File: config.mk
export PLATFORM = asap7
export DESIGN_NAME = skill_controller_flat
export DESIGN_NICKNAME = d
export VERILOG_FILES = /design/src/rtl/skill_controller_pkg.sv /design/src/rtl/skill_controller_if.sv /design/src/rtl/skill_timer.sv /design/src/rtl/skill_controller.sv /design/src/flat_wrapper.sv
export SDC_FILE = /design/constraint.sdc
export NUM_CORES = 1
export LEC_CHECK = 0
export ABC_AREA = 0
export BUFFER_PORTS_ARGS = -buffer_cell BUFx2_ASAP7_75t_R
export CAP_MARGIN = 20
export CORE_AREA = 0.5 0.5 9.8 10
export CORNER = BC
export DETAILED_ROUTE_END_ITERATION = 7
export DIE_AREA = 0 0 10.3 10.5
export GPL_ROUTABILITY_DRIVEN = 1
export GPL_TIMING_DRIVEN = 0
export PLACE_DENSITY = 0.69
export SETUP_SLACK_MARGIN = 5.0
export SYNTH_ARGS = -nofsm -noshare
export SYNTH_HDL_FRONTEND = slang
export SYNTH_SLANG_ARGS = --single-unit
File: constraint.sdc
# times in ps, capacitances in fF
create_clock -name clk_22 -period 440 [get_ports clk_22]
set_input_delay 22 -clock clk_22 [delete_from_list [all_inputs] [get_ports clk_22]]
set_output_delay 22 -clock clk_22 [all_outputs]
set_load 2 [all_outputs]
File: src/rtl/skill_controller_pkg.sv
// Shared game definitions: skill indices, skill FSM encoding, default timings.
package skill_controller_pkg;

    localparam int NUM_SKILLS = 3;
    localparam int SKILL_J    = 0;
    localparam int SKILL_K    = 1;
    localparam int SKILL_L    = 2;

    localparam int POINTS_INIT_DEF = 3;
    localparam int DUR_J_DEF       = 100;
    localparam int DUR_K_DEF       = 100;
    localparam int DUR_L_DEF       = 60;
    localparam int COOLDOWN_DEF    = 40;

    typedef enum logic [1:0] {
        ST_IDLE   = 2'd0,
        ST_ACTIVE = 2'd1,
        ST_COOL   = 2'd2
    } skill_state_t;

    // Thermometer fill for led[15:13]: the MSB lights first.
    function automatic logic [2:0] points_to_led(input logic [1:0] points);
        logic [2:0] led;
        case (points)
            2'd0:    led = 3'b000;
            2'd1:    led = 3'b100;
            2'd2:    led = 3'b110;
            default: led = 3'b111;
        endcase
        return led;
    endfunction

endpackage

File: src/rtl/skill_controller_if.sv
// Game-side signals of the skill controller: stage/key/life inputs and skill outputs.
interface skill_controller_if;

    logic       in_stage;
    logic       key_j;
    logic       key_k;
    logic       key_l;
    logic       life_lost;
    logic [2:0] skill_start;
    logic [2:0] skill_active;
    logic [1:0] skill_point;
    logic [2:0] led_skill;

    modport master (
        output in_stage, key_j, key_k, key_l, life_lost,
        input  skill_start, skill_active, skill_point, led_skill
    );

    modport slave (
        input  in_stage, key_j, key_k, key_l, life_lost,
        output skill_start, skill_active, skill_point, led_skill
    );

endinterface

File: src/rtl/skill_timer.sv
// One skill: IDLE -> ACTIVE (DUR ticks) -> COOL (COOLDOWN ticks) -> IDLE.
//
// state     | meaning
// ST_IDLE   | skill usable, counter held at 0
// ST_ACTIVE | skill in effect, counter runs DUR-1 down to 0
// ST_COOL   | skill unusable, counter runs COOLDOWN-1 down to 0
module skill_timer
    import skill_controller_pkg::*;
#(
    parameter int DUR      = 100,
    parameter int COOLDOWN = 40
) (
    input  logic clk_22,
    input  logic rst,
    input  logic start,
    input  logic abort,
    input  logic clear,
    output logic idle,
    output logic active
);

    localparam logic [7:0] DUR_M1  = 8'(DUR - 1);
    localparam logic [7:0] COOL_M1 = 8'(COOLDOWN - 1);

    skill_state_t state;
    logic [7:0]   count;

    // Only used by the arbiter inside the controller, never a top-level output.
    assign idle = (state == ST_IDLE);

    // Skill FSM with terminal-count down-counter; active is kept as its own flop.
    always_ff @(posedge clk_22 or posedge rst) begin
        if (rst) begin
            state  <= ST_IDLE;
            count  <= 8'd0;
            active <= 1'b0;
        end else if (clear) begin
            state  <= ST_IDLE;
            count  <= 8'd0;
            active <= 1'b0;
        end else begin
            case (state)
                ST_IDLE: begin
                    if (start) begin
                        state  <= ST_ACTIVE;
                        count  <= DUR_M1;
                        active <= 1'b1;
                    end
                end
                ST_ACTIVE: begin
                    if (abort || count == 8'd0) begin
                        state  <= ST_COOL;
                        count  <= COOL_M1;
                        active <= 1'b0;
                    end else begin
                        count <= count - 8'd1;
                    end
                end
                ST_COOL: begin
                    if (count == 8'd0) begin
                        state <= ST_IDLE;
                    end else begin
                        count <= count - 8'd1;
                    end
                end
                default: begin
                    state  <= ST_IDLE;
                    count  <= 8'd0;
                    active <= 1'b0;
                end
            endcase
        end
    end

endmodule

File: src/rtl/skill_controller.sv
// Skill controller: arbitrates key presses (J > K > L), spends skill points,
// and drives three skill timers. All outputs come straight from flops.
module skill_controller
    import skill_controller_pkg::*;
#(
    parameter int POINTS_INIT = POINTS_INIT_DEF,
    parameter int DUR_J       = DUR_J_DEF,
    parameter int DUR_K       = DUR_K_DEF,
    parameter int DUR_L       = DUR_L_DEF,
    parameter int COOLDOWN    = COOLDOWN_DEF
) (
    input  logic           clk_22,
    input  logic           rst,
    skill_controller_if.slave bus
);

    localparam logic [1:0] POINTS_RST = 2'(POINTS_INIT);

    logic [NUM_SKILLS-1:0] press;
    logic [NUM_SKILLS-1:0] idle;
    logic [NUM_SKILLS-1:0] active;
    logic [NUM_SKILLS-1:0] grant;
    logic [NUM_SKILLS-1:0] skill_start_q;
    logic [1:0]            skill_point_q;
    logic [1:0]            skill_point_nxt;
    logic [2:0]            led_skill_q;
    logic                  can_accept;

    assign press = {bus.key_l, bus.key_k, bus.key_j};

    // A point is spendable only in play, outside a life-lost cycle, with points left.
    assign can_accept = bus.in_stage && !bus.life_lost && (skill_point_q != 2'd0);

    // Fixed-priority grant among idle pressed skills; losers are simply dropped.
    always_comb begin
        grant = '0;
        if (can_accept) begin
            if (press[SKILL_J] && idle[SKILL_J]) begin
                grant[SKILL_J] = 1'b1;
            end else if (press[SKILL_K] && idle[SKILL_K]) begin
                grant[SKILL_K] = 1'b1;
            end else if (press[SKILL_L] && idle[SKILL_L]) begin
                grant[SKILL_L] = 1'b1;
            end
        end
    end

    // Grant implies skill_point_q > 0, so the decrement can never wrap.
    always_comb begin
        skill_point_nxt = skill_point_q;
        if (grant != '0) begin
            skill_point_nxt = skill_point_q - 2'd1;
        end
    end

    // Registered start pulse, point counter and LED thermometer.
    always_ff @(posedge clk_22 or posedge rst) begin
        if (rst) begin
            skill_start_q <= '0;
            skill_point_q <= POINTS_RST;
            led_skill_q   <= points_to_led(POINTS_RST);
        end else begin
            skill_start_q <= grant;
            skill_point_q <= skill_point_nxt;
            led_skill_q   <= points_to_led(skill_point_nxt);
        end
    end

    skill_timer #(.DUR(DUR_J), .COOLDOWN(COOLDOWN)) u_timer_j (
        .clk_22 (clk_22),
        .rst    (rst),
        .start  (grant[SKILL_J]),
        .abort  (bus.life_lost),
        .clear  (!bus.in_stage),
        .idle   (idle[SKILL_J]),
        .active (active[SKILL_J])
    );

    skill_timer #(.DUR(DUR_K), .COOLDOWN(COOLDOWN)) u_timer_k (
        .clk_22 (clk_22),
        .rst    (rst),
        .start  (grant[SKILL_K]),
        .abort  (bus.life_lost),
        .clear  (!bus.in_stage),
        .idle   (idle[SKILL_K]),
        .active (active[SKILL_K])
    );

    skill_timer #(.DUR(DUR_L), .COOLDOWN(COOLDOWN)) u_timer_l (
        .clk_22 (clk_22),
        .rst    (rst),
        .start  (grant[SKILL_L]),
        .abort  (bus.life_lost),
        .clear  (!bus.in_stage),
        .idle   (idle[SKILL_L]),
        .active (active[SKILL_L])
    );

    assign bus.skill_start  = skill_start_q;
    assign bus.skill_active = active;
    assign bus.skill_point  = skill_point_q;
    assign bus.led_skill    = led_skill_q;

endmodule
File: src/flat_wrapper.sv
// flat-port wrapper written by rule: the top's interface ports become plain ports
module skill_controller_flat import skill_controller_pkg::*;
#(
    parameter int POINTS_INIT = POINTS_INIT_DEF,
    parameter int DUR_J       = DUR_J_DEF,
    parameter int DUR_K       = DUR_K_DEF,
    parameter int DUR_L       = DUR_L_DEF,
    parameter int COOLDOWN    = COOLDOWN_DEF
)
  (clk_22, rst, bus_in_stage, bus_key_j, bus_key_k, bus_key_l, bus_life_lost, bus_skill_start, bus_skill_active, bus_skill_point, bus_led_skill);
  skill_controller_if bus_i ();
  input  logic clk_22;
  input  logic rst;
  input wire logic [$bits(bus_i.in_stage)-1:0] bus_in_stage;
  input wire logic [$bits(bus_i.key_j)-1:0] bus_key_j;
  input wire logic [$bits(bus_i.key_k)-1:0] bus_key_k;
  input wire logic [$bits(bus_i.key_l)-1:0] bus_key_l;
  input wire logic [$bits(bus_i.life_lost)-1:0] bus_life_lost;
  output wire logic [$bits(bus_i.skill_start)-1:0] bus_skill_start;
  output wire logic [$bits(bus_i.skill_active)-1:0] bus_skill_active;
  output wire logic [$bits(bus_i.skill_point)-1:0] bus_skill_point;
  output wire logic [$bits(bus_i.led_skill)-1:0] bus_led_skill;
  assign bus_i.in_stage = bus_in_stage;
  assign bus_i.key_j = bus_key_j;
  assign bus_i.key_k = bus_key_k;
  assign bus_i.key_l = bus_key_l;
  assign bus_i.life_lost = bus_life_lost;
  assign bus_skill_start = bus_i.skill_start;
  assign bus_skill_active = bus_i.skill_active;
  assign bus_skill_point = bus_i.skill_point;
  assign bus_led_skill = bus_i.led_skill;
  skill_controller #(.POINTS_INIT(POINTS_INIT), .DUR_J(DUR_J), .DUR_K(DUR_K), .DUR_L(DUR_L), .COOLDOWN(COOLDOWN)) u_core (.clk_22(clk_22), .rst(rst), .bus(bus_i));
endmodule
Word level (Yosys, flattened, before mapping)
Cells that the tools add are included.
W data, S select, Z words.
- shifts and indexed selects: 0
- div/mod/pow operators: 0
- mux-type cells: 50
- multipliers: 0
- magnitude comparators: 0
- bitwise operators: 0
- add/subtract/negate cells: 4
- equality and inequality tests: 23
- reduce and logical (&&, ||, !) cells: 27
- operators by type and width (cell ; number):
    $mux W8 ; 12
    $pmux W8 S3 ; 3
    $mux W2 ; 14
    $ne A3 B3 Y1 const B ; 9
    $logic_not A8 Y1 ; 3
    $sub A8 B1 Y8 const B ; 3
    $pmux W2 S3 ; 3
    $reduce_and A3 Y1 ; 6
    $mux W1 ; 13
    $ne A3 B2 Y1 const B ; 3
    $pmux W1 S3 ; 3
    $pmux W3 S3 ; 1
    $eq A2 B1 Y1 const B ; 4
    $eq A2 B2 Y1 const B ; 4
    $logic_not A2 Y1 ; 4
    $ne A2 B2 Y1 const B ; 3
    $reduce_and A2 Y1 ; 3
    $logic_and A1 B1 Y1 ; 5
    $logic_or A1 B1 Y1 ; 3
    $mux W3 ; 1
    $reduce_bool A3 Y1 ; 1
    $reduce_bool A2 Y1 ; 1
    $sub A2 B1 Y2 const B ; 1
    $logic_not A1 Y1 ; 1
- RAM bits: 0
- bits in latches: 0
- ROM bits: 0
- word-level logic and storage cells: 116
- memories: 0
- input bits: 7
- output and inout bits: 11
- register bits: 41

Longest topological paths before layout
Gate-level depths: netlist of the first run.
- depth in word-level cells: 10
- gate-level depth with buffers: 7
- depth with buffers taken out: 5

Modules after synthesis
From an unflattened synthesis of the first run, not the netlist that was laid out.
- cells, all modules: 283
- area, all modules: 38.652 µm²
- modules (own cells, without submodules) (module ; cells each ; area an instance (µm²) ; times used ; sequential area each (µm²)):
    skill_timer at u_core.u_timer_j ... ; 80 ; 10.585 ; 2 ; 4.170
    skill_timer at u_core.u_timer_l ; 88 ; 12.145 ; 1 ; 4.170
    skill_controller ; 35 ; 5.336 ; 1 ; 2.654

Worst setup path after synthesis of the first run
OpenSTA, ideal clock, no wires.
- kind: register -> register
- start: register u_core.skill_point_q[1], in the netlist u_core.bus.skill_point[1]
- end: register u_core.u_timer_k.count[4]
- required time: 425.3 ps
- setup slack: 232.4 ps
- arrival: 192.9 ps
- stages on the path, launching flop included: 6
- setup time: 14.7 ps
- clock period less this slack: 207.6 ps
- path buffers: 0
- path through: DFFASRHQNx1 AND2x4 OR5x1 AOI21x1 AND4x1 AO21x2
- cells in the longest elaborated chain, start to end: 5
- ends and longest elaborated chain (element ; line ; source):
    from (decl) ; skill_controller.sv:24 ; logic [1:0] skill_point_q;
    from (signal assigned) ; skill_controller.sv:64 ; skill_point_q <= skill_point_nxt;
    $reduce_bool A2 Y1 ; skill_controller.sv:32 ; assign can_accept = bus.in_stage && !bus.life_lost && (skill_point_q != 2'd0);
    $logic_and A1 B1 Y1 ; skill_controller.sv:32 ;
    $mux W3 ; skill_controller.sv:37 ; if (can_accept) begin
    $ne A3 B2 Y1 (no line) ; n/a ;
    $reduce_and A2 Y1 (no line) ; n/a ;
    to (signal assigned) ; skill_timer.sv:56 ; count <= count - 8'd1;
    to (signal assigned) ; skill_timer.sv:63 ; count <= count - 8'd1;
    to (decl) ; skill_timer.sv:26 ; logic [7:0] count;
No other way between the ends.
A chain may end at the register's enable or synchronous reset.

Final worst setup path of the first run
Same ends and word-level chain as after synthesis.

==> flow_summary_export.csv, run 1 <==
group,metric,value,unit
detailed_routing,top_layer,"M5",
logic_synthesis,yosysMostFrequentCell,"INVx1",
run,drv_cap,0,
logic_synthesis,yosysTopAreaCellShare,40.1,%
logic_synthesis,ys_types,38,
global_route,grt_pass1_wl,1120,um
placement,io_buffers,17,
power,swShare,41.1,%
die,die_y,10.5,um
cts,tritoncts,"built",
worst_setup_path,critPathCaptureType,"flip-flop",
cts,cts_buffer_depth,2,
power,ir_drop,0.00254,V
die,die_area,108,um^2
placement,dpl.hpwl,489,um
detailed_routing,drtPass1Iterations,3,
timing,skew,5.51,ps
worst_setup_path,rr_worst_depth,5,
timing,whs,1.17,ps
logic_synthesis,ys.flop_type,"DFFASRHQNx1",
detailed_routing,vias,2766,
power,p_leak,0.0222,uW
logic_synthesis,synth_area_leader_cell,"DFFASRHQNx1",
logic_synthesis,synth_warnings,1,
detailed_routing,drc,0,
cts,cts_sinks,40,
timing,hold_viol,0,
power,power.density,9700,nW/um^2
global_route,track_usage,7.78,%
final_layout,final_cell_count_no_fill,421,
die,initial_utilization,43.4,%
die,die-width,10.3,um
worst_setup_path,rr_endpoint,"u_core.u_timer_k.count[4]$_DFFE_PP0P_",
worst_setup_path,path_class,"flip-flop to flip-flop",
final_layout,num_antenna_cells,0,
detailed_routing,drt.antenna.violating_nets,0,
placement,gp_congestion,0.503,
outcome,status,"finished clean",
final_layout,layout-area-overhead-vs-synth,16.5,%
power,clockPowerShare,17.2,%
worst_setup_path,critPathLaunchType,"flip-flop",
cts,cts_resized,0,
power,switching_power,176,uW
logic_synthesis,ys_seq_area_share,40.1,%
placement,placed_area,43.3,um^2
global_route,grt_max_degree,20,
detailed_routing,wl_m4,36,um
worst_setup_path,worstSetupStartpoint,"u_core.bus.skill_point[1]$_DFF_PP1_",
die,coreArea,87.3,um^2
detailed_routing,routed-wl-m3,339,um
timing,max_slew.worst_pin.slew,62.2,ps
detailed_routing,drt-initial-drc-count,98,
logic_synthesis,synth.area.top_cells,"DFFASRHQNx1 40%, OA21x2 5.4%, AO21x1 5.3%",
detailed_routing,routed_via_density,6.57,
timing,maxClockFrequency,4380,MHz
detailed_routing,routed_wirelength,656,um
logic_synthesis,async_flop_share,100,%
global_route,first_global_vias,2512,
cts,cts-root-buf,"BUFx2",
timing,fin_crit_sh,51.9,%
final_layout,stdcell_area,44.1,um^2
detailed_routing,wirelength_m2,271,um
logic_synthesis,ys_seq_elements,40,
logic_synthesis,synthesis.area,37.8,um^2
min_path,hold_path.class,"primary input to async pin",
worst_setup_path,endpoint,"u_core.u_timer_k.count[4]$_DFFE_PP0P_",
logic_synthesis,syn_inst,284,
final_layout,drive_above_1_share,31.3,%
power,seqPwrFrac,33.6,%
timing,setup_violations,0,
worst_setup_path,cp.arrival,258,ps
detailed_routing,wl_per_cell,1.56,um
cts,clkLatencyLatePin,42,ps
logic_synthesis,yosys-top-cells-count,"44 x INVx1, 40 x DFFASRHQNx1, 23 x AO21x1",
global_route,grt-ovfl-total,0,
timing,relSlewSlack,80.6,%
final_layout,fin_nets,357,
timing,fin_setup_tns,0,ps
worst_setup_path,rr_startpoint,"u_core.bus.skill_point[1]$_DFF_PP1_",
power,p_int,252,uW
die,rows,35,
worst_setup_path,worstPathMaxFanout,9,
timing,maxSlewViolCount,0,
worst_setup_path,required,470,ps
die,ios,18,
cts,cts_max_level,2,
worst_setup_path,reg2reg_slack,212,ps
cts,numCtsBuffers,5,
timing,rsz0062_at_grt,"false",
timing,min_period,228,ps
placement,placed_cells,412,
power,combPwrFrac,49.3,%
logic_synthesis,syn-mean-instance-area,0.133,um^2
cts,clkTransAtPathRegs,33,ps
## how the worst min path moves through the flow
| stage | from | slack [ps] | endpoint | cells after the start |
|---|---|---|---|---|
| detailed placement | u_core.u_timer_j.count[7]$_DFFE_PP0P_ | 38 | u_core.u_timer_j.count[7]$_DFFE_PP0P_ | 1 |
| finish | rst | 1 | u_core.bus.skill_point[1]$_DFF_PP1_ | 3 |
| CTS | rst | 1 | u_core.bus.skill_point[1]$_DFF_PP1_ | 3 |
| global placement | u_core.u_timer_j.count[7]$_DFFE_PP0P_ | 38 | u_core.u_timer_j.count[7]$_DFFE_PP0P_ | 1 |
| floorplan | bus_life_lost | 31 | u_core.bus.skill_start[0]$_DFF_PP0_ | 2 |
| global route | rst | 0.6 | u_core.bus.skill_point[1]$_DFF_PP1_ | 3 |
## logic make-up after synthesis
logic type             after synthesis  synth area share, %
AO/OA/AOI/OAI                       81                 23.3
XOR/XNOR                             8                 3.39
buffers and inverters               62                 9.63
other                                1                0.116
AND/OR/NAND/NOR                     92                 23.5
flip-flops                          40                 40.1
## worst max-delay path, stage by stage (launching register included)
cell and delay (ps):
DFFASRHQNx1 64, AND2x4 22, OR5x1 45, AOI21x1 35
AND4x1 31, AO21x2 17
## state kept, by name, summed over array words and instances (netlist names)
name and count:
u_core.u_timer_l.state 2, u_core.u_timer_k.state 2, u_core.u_timer_j.active 1, u_core.bus.skill_point 2
u_core.bus.skill_start 3, u_core.u_timer_l.active 1, u_core.u_timer_j.count 8, u_core.u_timer_l.count 8
u_core.u_timer_k.active 1, u_core.bus.led_skill 2, u_core.u_timer_j.state 2, u_core.u_timer_k.count 8
## what timing repair did
item	4_1_cts	5_1_grt
setup buffers	0	0
endpoints found under the hold margin	2	0
hold buffers	1	0
## per-stage QoR
stage	total power [uW]	utilization, %	worst slack (ps)
detailed placement	357	49.7	219
global route	443	50.5	207
floorplan	328	-	232
global placement	354	49.1	221
finish	428	50.5	212
CTS	429	50.5	213
## placed cells by master (no fill, tap or decap), types with 4 or more instances in the layout
cell and instances:
AOI22x1 4, OAI21x1 7, AOI21x1 10, OA211x2 6, INVx1 44, OR2x2 5, TIEHIx1 40, BUFx2 35
AO21x1 23, AND4x1 10, XNOR2x2 5, AND3x1 16, OA21x2 20, OR3x1 11, NAND2x1 15, BUFx6f 4
NOR2x1 5, DFFASRHQNx1 40, AND2x2 16
## per-layer routing
metal / vias to the layer above / global-route usage, %
M6: 0 / 0
M1: 1060 / -
M4: 15 / 1.84
M5: 0 / 1.67
M3: 113 / 16.2
M7: - / 0
M2: 1578 / 18.1
## layout make-up
cell class	instances	area (um^2)
multi-input cells	181	19.0
well taps	70	2.04
inverters	44	1.92
tie cells	40	1.75
flip-flops and latches	40	15.2
clock inverters	3	0.277
repair buffers	20	1.84
plain buffers	18	1.72
clock buffers	5	0.365
fillers	480	43.2
## power by group through the flow
stage / sequential (uW) / combinational, uW / clock, uW
2_1_floorplan: 145 / 184 / 0
3_3_place_gp: 147 / 207 / 0
3_5_place_dp: 147 / 210 / 0
4_1_cts: 144 / 211 / 74.3
5_1_grt: 145 / 220 / 78.1
6_report: 143 / 211 / 73.4
No activity file was read; power rests on OpenSTA's default activity.
==> inputs of run 2 (changes only) <==
ABC_AREA = 1   (was 0)
CORE_AREA = 0.5 0.5 10.3 10.5   (was 0.5 0.5 9.8 10)
DIE_AREA = 0 0 10.8 11   (was 0 0 10.3 10.5)
PLACE_DENSITY = 0.71   (was 0.69)
clock period = 210 ps   (was 440 ps; I/O delays follow)
==> flow_summary_export.csv, run 2 <==
group,metric,value,unit
die,die-width,10.8,um
worst_setup_path,reg2reg_slack,12,ps
detailed_routing,drtPass1Iterations,3,
logic_synthesis,ys_seq_area_share,36.1,%
cts,cts_sinks,40,
logic_synthesis,synth_warnings,1,
global_route,grt_pass1_wl,1110,um
die,ios,18,
logic_synthesis,synth.area.top_cells,"DFFASRHQNx1 36%, OAI21x1 15%, NAND2x1 7.7%",
die,die_area,119,um^2
power,p_leak,0.0250,uW
detailed_routing,vias,2695,
timing,min_period,198,ps
detailed_routing,drc,0,
final_layout,fin_nets,394,
worst_setup_path,worstPathMaxFanout,6,
die,initial_utilization,44.4,%
detailed_routing,drt.antenna.violating_nets,0,
worst_setup_path,critPathLaunchType,"flip-flop",
logic_synthesis,synth_area_leader_cell,"DFFASRHQNx1",
power,seqPwrFrac,39.0,%
final_layout,drive_above_1_share,25.8,%
final_layout,final_cell_count_no_fill,460,
global_route,first_global_vias,2540,
timing,maxClockFrequency,5050,MHz
cts,tritoncts,"built",
final_layout,num_antenna_cells,0,
detailed_routing,wl_per_cell,1.42,um
timing,skew,4.33,ps
timing,rsz0062_at_grt,"false",
cts,cts-root-buf,"BUFx2",
power,switching_power,193,uW
cts,clkLatencyLatePin,40,ps
timing,fin_setup_tns,0,ps
logic_synthesis,syn-mean-instance-area,0.135,um^2
cts,clkTransAtPathRegs,27,ps
detailed_routing,routed_via_density,5.86,
timing,fin_crit_sh,94.3,%
logic_synthesis,ys_types,32,
cts,numCtsBuffers,5,
worst_setup_path,path_cells,"NAND2x1 -> NOR2x2 -> AND2x2 -> NAND2x2 -> NAND2x2 -> AND2x4 -> AOI21x1",
outcome,status,"finished clean",
power,power.density,10300,nW/um^2
power,combPwrFrac,29.8,%
power,ir_drop,0.00403,V
worst_setup_path,cp.arrival,228,ps
worst_setup_path,critPathCaptureType,"flip-flop",
final_layout,layout-area-overhead-vs-synth,16.9,%
logic_synthesis,yosys-top-cells-count,"54 x OAI21x1, 50 x INVx1, 40 x DFFASRHQNx1",
timing,setup_violations,0,
logic_synthesis,yosysMostFrequentCell,"OAI21x1",
timing,setup_slack,11.9,ps
placement,place_ws,9.91,ps
cts,cts_resized,0,
worst_setup_path,max_stage_delay,56,ps
run,drv_cap,0,
power,swShare,38.3,%
placement,gp_congestion,0.519,
global_route,grt-ovfl-total,0,
timing,maxSlewViolCount,0,
worst_setup_path,required,239,ps
placement,dpl.hpwl,518,um
final_layout,final_common_cell,"OAI21x1",
logic_synthesis,ys_seq_elements,40,
detailed_routing,drt-initial-drc-count,36,
timing,relSlewSlack,80.4,%
global_route,grt_max_degree,23,
min_path,hold_path.class,"primary input to flip-flop",
power,p_int,310,uW
min_path,hold-path-cell-count,5,
global_route,track_usage,7.37,%
worst_setup_path,path_class,"flip-flop to flip-flop",
placement,placed_cells,441,
worst_setup_path,rr_worst_depth,7,
logic_synthesis,yosysTopAreaCellShare,36.1,%
die,coreArea,94.5,um^2
logic_synthesis,synthesis.area,42.0,um^2
timing,max_slew.worst_pin.slew,62.6,ps
logic_synthesis,async_flop_share,100,%
die,die_y,11,um
final_layout,final_cell_mix,"54 x OAI21x1, 50 x INVx1, 40 x DFFASRHQNx1, 40 x TIEHIx1, 37 x NAND2x1",
power,clockPowerShare,31.2,%
cts,cts_max_level,2,
die,rows,36,
final_layout,reg_top3,"u_core.u_timer_j.count x8, u_core.u_timer_k.count x8, u_core.u_timer_l.count x8",
logic_synthesis,ys.flop_type,"DFFASRHQNx1",
detailed_routing,routed_wirelength,653,um
cts,cts_buffer_depth,2,
worst_setup_path,cp_slowest_cell,"DFFASRHQNx1",
logic_synthesis,syn_inst,312,
final_layout,nFillCells,528,
worst_setup_path,crit_top_cell,"NAND2x2",
placement,io_buffers,16,
timing,hold_viol,0,
## run 2: final timing paths
| kind | start | to |
|---|---|---|
| max | u_core.u_timer_j.count[2]$_DFFE_PP0P_ | u_core.u_timer_j.count[6]$_DFFE_PP0P_ |
| min | bus_life_lost | u_core.u_timer_j.count[2]$_DFFE_PP0P_ |
| max reg2reg | u_core.u_timer_j.count[2]$_DFFE_PP0P_ | u_core.u_timer_j.count[6]$_DFFE_PP0P_ |
| min reg2reg | u_core.u_timer_k.active$_DFFE_PP0P_ | u_core.u_timer_k.active$_DFFE_PP0P_ |
| max in group asynchronous | rst | u_core.bus.skill_point[0]$_DFF_PP1_ |
| min in group asynchronous | rst | u_core.u_timer_l.count[3]$_DFFE_PP0P_ |
## run 2: metal layers
| metal | share of wire (%) | vias to the layer above | wire, um | global-route usage, % |
|---|---|---|---|---|
| M7 | 0 | - | 0 | 0 |
| M6 | 0 | 0 | 0 | 0 |
| M5 | 2.3 | 0 | 15 | 2.16 |
| M4 | 6.7 | 15 | 44 | 1.79 |
| M3 | 52 | 100 | 339 | 14.8 |
| M2 | 39 | 1484 | 253 | 17.2 |
| M1 | - | 1096 | - | - |
## run 2: what timing repair did
item / CTS / global route
setup buffers: 0 / 6
setup endpoints to repair: 0 / 3
hold buffers: 5 / 0
hold endpoints to repair: 36 / 0
## run 2: worst max-delay path, delay by kind of cell (launching register included)
family             cells  cell delay (ps)
AOI/OAI and AO/OA      1                8
and+or+nand+nor        6              121
DFF                    1               56
## run 2: layout make-up
| class | instances | area (um^2) | area share, % |
|---|---|---|---|
| flip-flops and latches | 40 | 15.2 | 30.9 |
| repair buffers | 29 | 2.61 | 5.32 |
| clock buffers | 8 | 0.685 | 1.40 |
| multi-input cells | 206 | 23.3 | 47.4 |
| well taps | 72 | 2.10 | 4.28 |
| plain buffers | 9 | 0.904 | 1.84 |
| tie cells | 40 | 1.75 | 3.57 |
| inverters | 56 | 2.60 | 5.29 |
## run 2: cells by family after synthesis
family	synth area share, %
simple gates	26.8
compound gates	24.5
buf+inv	8.34
flops	36.1
xor+xnor	4.20
other cells	0.104
## run 2: stage by stage
step / hold slack [ps] / power (uW) / instance area (um^2) / utilization [%]
6_report: 6.82 / 503 / 49.1 / 51.9
5_1_grt: 5.25 / 523 / 49.1 / 51.9
4_1_cts: 4.41 / 504 / 48.6 / 51.4
3_5_place_dp: 19.3 / 344 / 47.5 / 50.3
3_3_place_gp: 40.0 / 339 / 46.9 / 49.7
2_1_floorplan: 22.3 / 327 / 43.7 / -
## run 2: power by group through the flow
stage,Sequential [uW],Clock (uW),Combinational (uW)
finish,196,157,150
global route,197,169,157
CTS,197,163,144
detailed placement,203,0,142
global placement,203,0,136
floorplan,201,0,125
==> inputs of run 3 (changes only) <==
CTS_CLUSTER_DIAMETER = 20   (was default)
MAX_ROUTING_LAYER = M5   (was default)
==> flow_summary_export.csv, run 3 (synthesis gave the netlist of run 2 again) <==
group,metric,value,unit
detailed_routing,routed_wirelength,654,um
worst_setup_path,reg2reg_slack,11,ps
power,power.density,10300,nW/um^2
worst_setup_path,max_stage_delay,58,ps
detailed_routing,drc,0,
timing,setup_violations,0,
detailed_routing,drt-initial-drc-count,41,
global_route,grt-ovfl-total,0,
detailed_routing,routed_via_density,5.85,
worst_setup_path,path_cells,"NAND2x2 -> NOR2x2 -> AND2x2 -> NAND2x2 -> NAND2x2 -> AND2x4 -> AOI21x1",
worst_setup_path,rr_worst_depth,7,
timing,max_slew.worst_pin.slew,64.2,ps
worst_setup_path,worstSetupStartpoint,"u_core.u_timer_j.count[0]$_DFFE_PP0P_",
timing,fin_setup_tns,0,ps
timing,rsz0062_at_grt,"true",
final_layout,finish.utilization,51.9,%
final_layout,reg_top3,"u_core.u_timer_j.count x8, u_core.u_timer_k.count x8, u_core.u_timer_l.count x8",
worst_setup_path,path_class,"flip-flop to flip-flop",
final_layout,nFillCells,531,
cts,clkLatencyLatePin,40,ps
outcome,status,"finished clean",
worst_setup_path,rr_endpoint,"u_core.u_timer_j.count[6]$_DFFE_PP0P_",
cts,tritoncts,"built",
worst_setup_path,endpoint,"u_core.u_timer_j.count[6]$_DFFE_PP0P_",
die,initial_utilization,44.4,%
power,ir_drop,0.00405,V
global_route,track_usage,9.60,%
die,die_y,11,um
die,die-width,10.8,um
final_layout,layout-area-overhead-vs-synth,16.7,%
placement,dpl.hpwl,518,um
die,ios,18,
worst_setup_path,critical_path_cell_count,7,
worst_setup_path,required,237,ps
placement,io_buffers,16,
timing,skew,4.42,ps
worst_setup_path,crit_top_cell,"NAND2x2",
global_route,grt_max_degree,23,
worst_setup_path,critPathLaunchType,"flip-flop",
cts,clkTransAtPathRegs,28,ps
detailed_routing,drt.antenna.violating_nets,0,
final_layout,final_common_cell,"OAI21x1",
min_path,hold_path.class,"primary input to flip-flop",
detailed_routing,vias,2685,
global_route,grt_pass1_wl,1110,um
placement,gp_congestion,0.572,
cts,cts_buffer_depth,2,
detailed_routing,drtPass1Iterations,2,
worst_setup_path,worstPathMaxFanout,6,
worst_setup_path,cp.arrival,226,ps
cts,cts_sinks,40,
timing,hold_viol,0,
power,p_leak,0.0249,uW
timing,min_period,199,ps
final_layout,fin_nets,393,
timing,fin_crit_sh,94.5,%
die,die_area,119,um^2
worst_setup_path,critPathCaptureType,"flip-flop",
timing,maxSlewViolCount,0,
final_layout,final_cell_mix,"54 x OAI21x1, 50 x INVx1, 40 x DFFASRHQNx1, 40 x TIEHIx1, 37 x NAND2x1",
run,drv_cap,0,
timing,maxClockFrequency,5040,MHz
global_route,first_global_vias,2536,
cts,cts-root-buf,"BUFx2",
detailed_routing,wl_per_cell,1.42,um
worst_setup_path,rr_startpoint,"u_core.u_timer_j.count[0]$_DFFE_PP0P_",
worst_setup_path,crit_buf_inv,0,
worst_setup_path,cp_slowest_cell,"DFFASRHQNx1",
cts,numCtsBuffers,5,
worst_setup_path,cp_top_family,"simple AND/OR/NAND/NOR gates",
die,rows,36,
die,coreArea,94.5,um^2
final_layout,num_antenna_cells,0,
timing,relSlewSlack,80.0,%
cts,cts_max_level,2,
final_layout,drive_above_1_share,25.6,%
-- run 3: changes by cell type in the layout (fill, tap and decap cells not counted), sizes merged --
cell  delta
BUF      -1
-- run 3: metrics by stage --
stage | hold WS (ps) | cell area, um^2 | power, uW | std cells | setup slack [ps]
floorplan | 22.3 | 43.7 | 327 | 351 | 22.4
detailed placement | 19.3 | 47.5 | 344 | 441 | 9.84
CTS | 4.42 | 48.6 | 504 | 454 | 5.78
global placement | 40.0 | 46.9 | 339 | 439 | 11.1
finish | 6.16 | 49.0 | 503 | 459 | 11.5
global route | 4.95 | 49.0 | 522 | 459 | 4.51
-- run 3: cell type report --
| cell class | count | area [um^2] | area share (%) |
|---|---|---|---|
| plain buffers | 9 | 0.904 | 1.85 |
| clock buffers | 8 | 0.685 | 1.40 |
| inverters | 56 | 2.60 | 5.30 |
| multi-input cells | 206 | 23.3 | 47.5 |
| flip-flops and latches | 40 | 15.2 | 31.0 |
| well taps | 72 | 2.10 | 4.29 |
| tie cells | 40 | 1.75 | 3.57 |
| repair buffers | 28 | 2.52 | 5.15 |
-- run 3: worst min-delay path by stage --
stage / start / end / slack [ps] / cells past startpoint
after floorplan: bus_in_stage / u_core.u_timer_j.state[1]$_DFFE_PP0P_ / 22 / 3
after global placement: u_core.u_timer_k.active$_DFFE_PP0P_ / u_core.u_timer_k.active$_DFFE_PP0P_ / 40 / 1
after detailed placement: rst / u_core.u_timer_l.count[3]$_DFFE_PP0P_ / 19 / 2
after CTS: bus_life_lost / u_core.u_timer_k.active$_DFFE_PP0P_ / 4 / 4
after global routing: bus_life_lost / u_core.u_timer_j.count[2]$_DFFE_PP0P_ / 5 / 5
final: bus_life_lost / u_core.u_timer_j.count[2]$_DFFE_PP0P_ / 6 / 5
-- run 3: routing by layer --
layer	GRT usage [%]	wire, um	part of all wire, %	vias up
M3	14.9	340	52	105
M5	2.09	15	2.3	0
M2	17.3	255	39	1470
M7	-	0	0	-
M4	1.83	43	6.6	16
M1	-	-	-	1094
M6	-	0	0	0
-- run 3: worst min-delay path, delay by kind of cell --
family	cells	cell delay, ps
AO/OA/AOI/OAI	3	28
buffers and inverters	1	12
AND/OR/NAND/NOR	1	9
-- run 3: where the power goes --
part,total [uW],switching (uW),internal [uW],leakage (uW)
Clock,158,92.2,65.6,0.000457
Combinational,149,88.9,59.7,0.0203
Sequential,196,12.3,184,0.00416
-- run 3: what timing repair did --
item	4_1_cts	5_1_grt
setup buffers	0	5
gates resized for setup	0	0
hold buffers	5	0
endpoints found under the setup margin	0	3
hold endpoints to repair	36	0
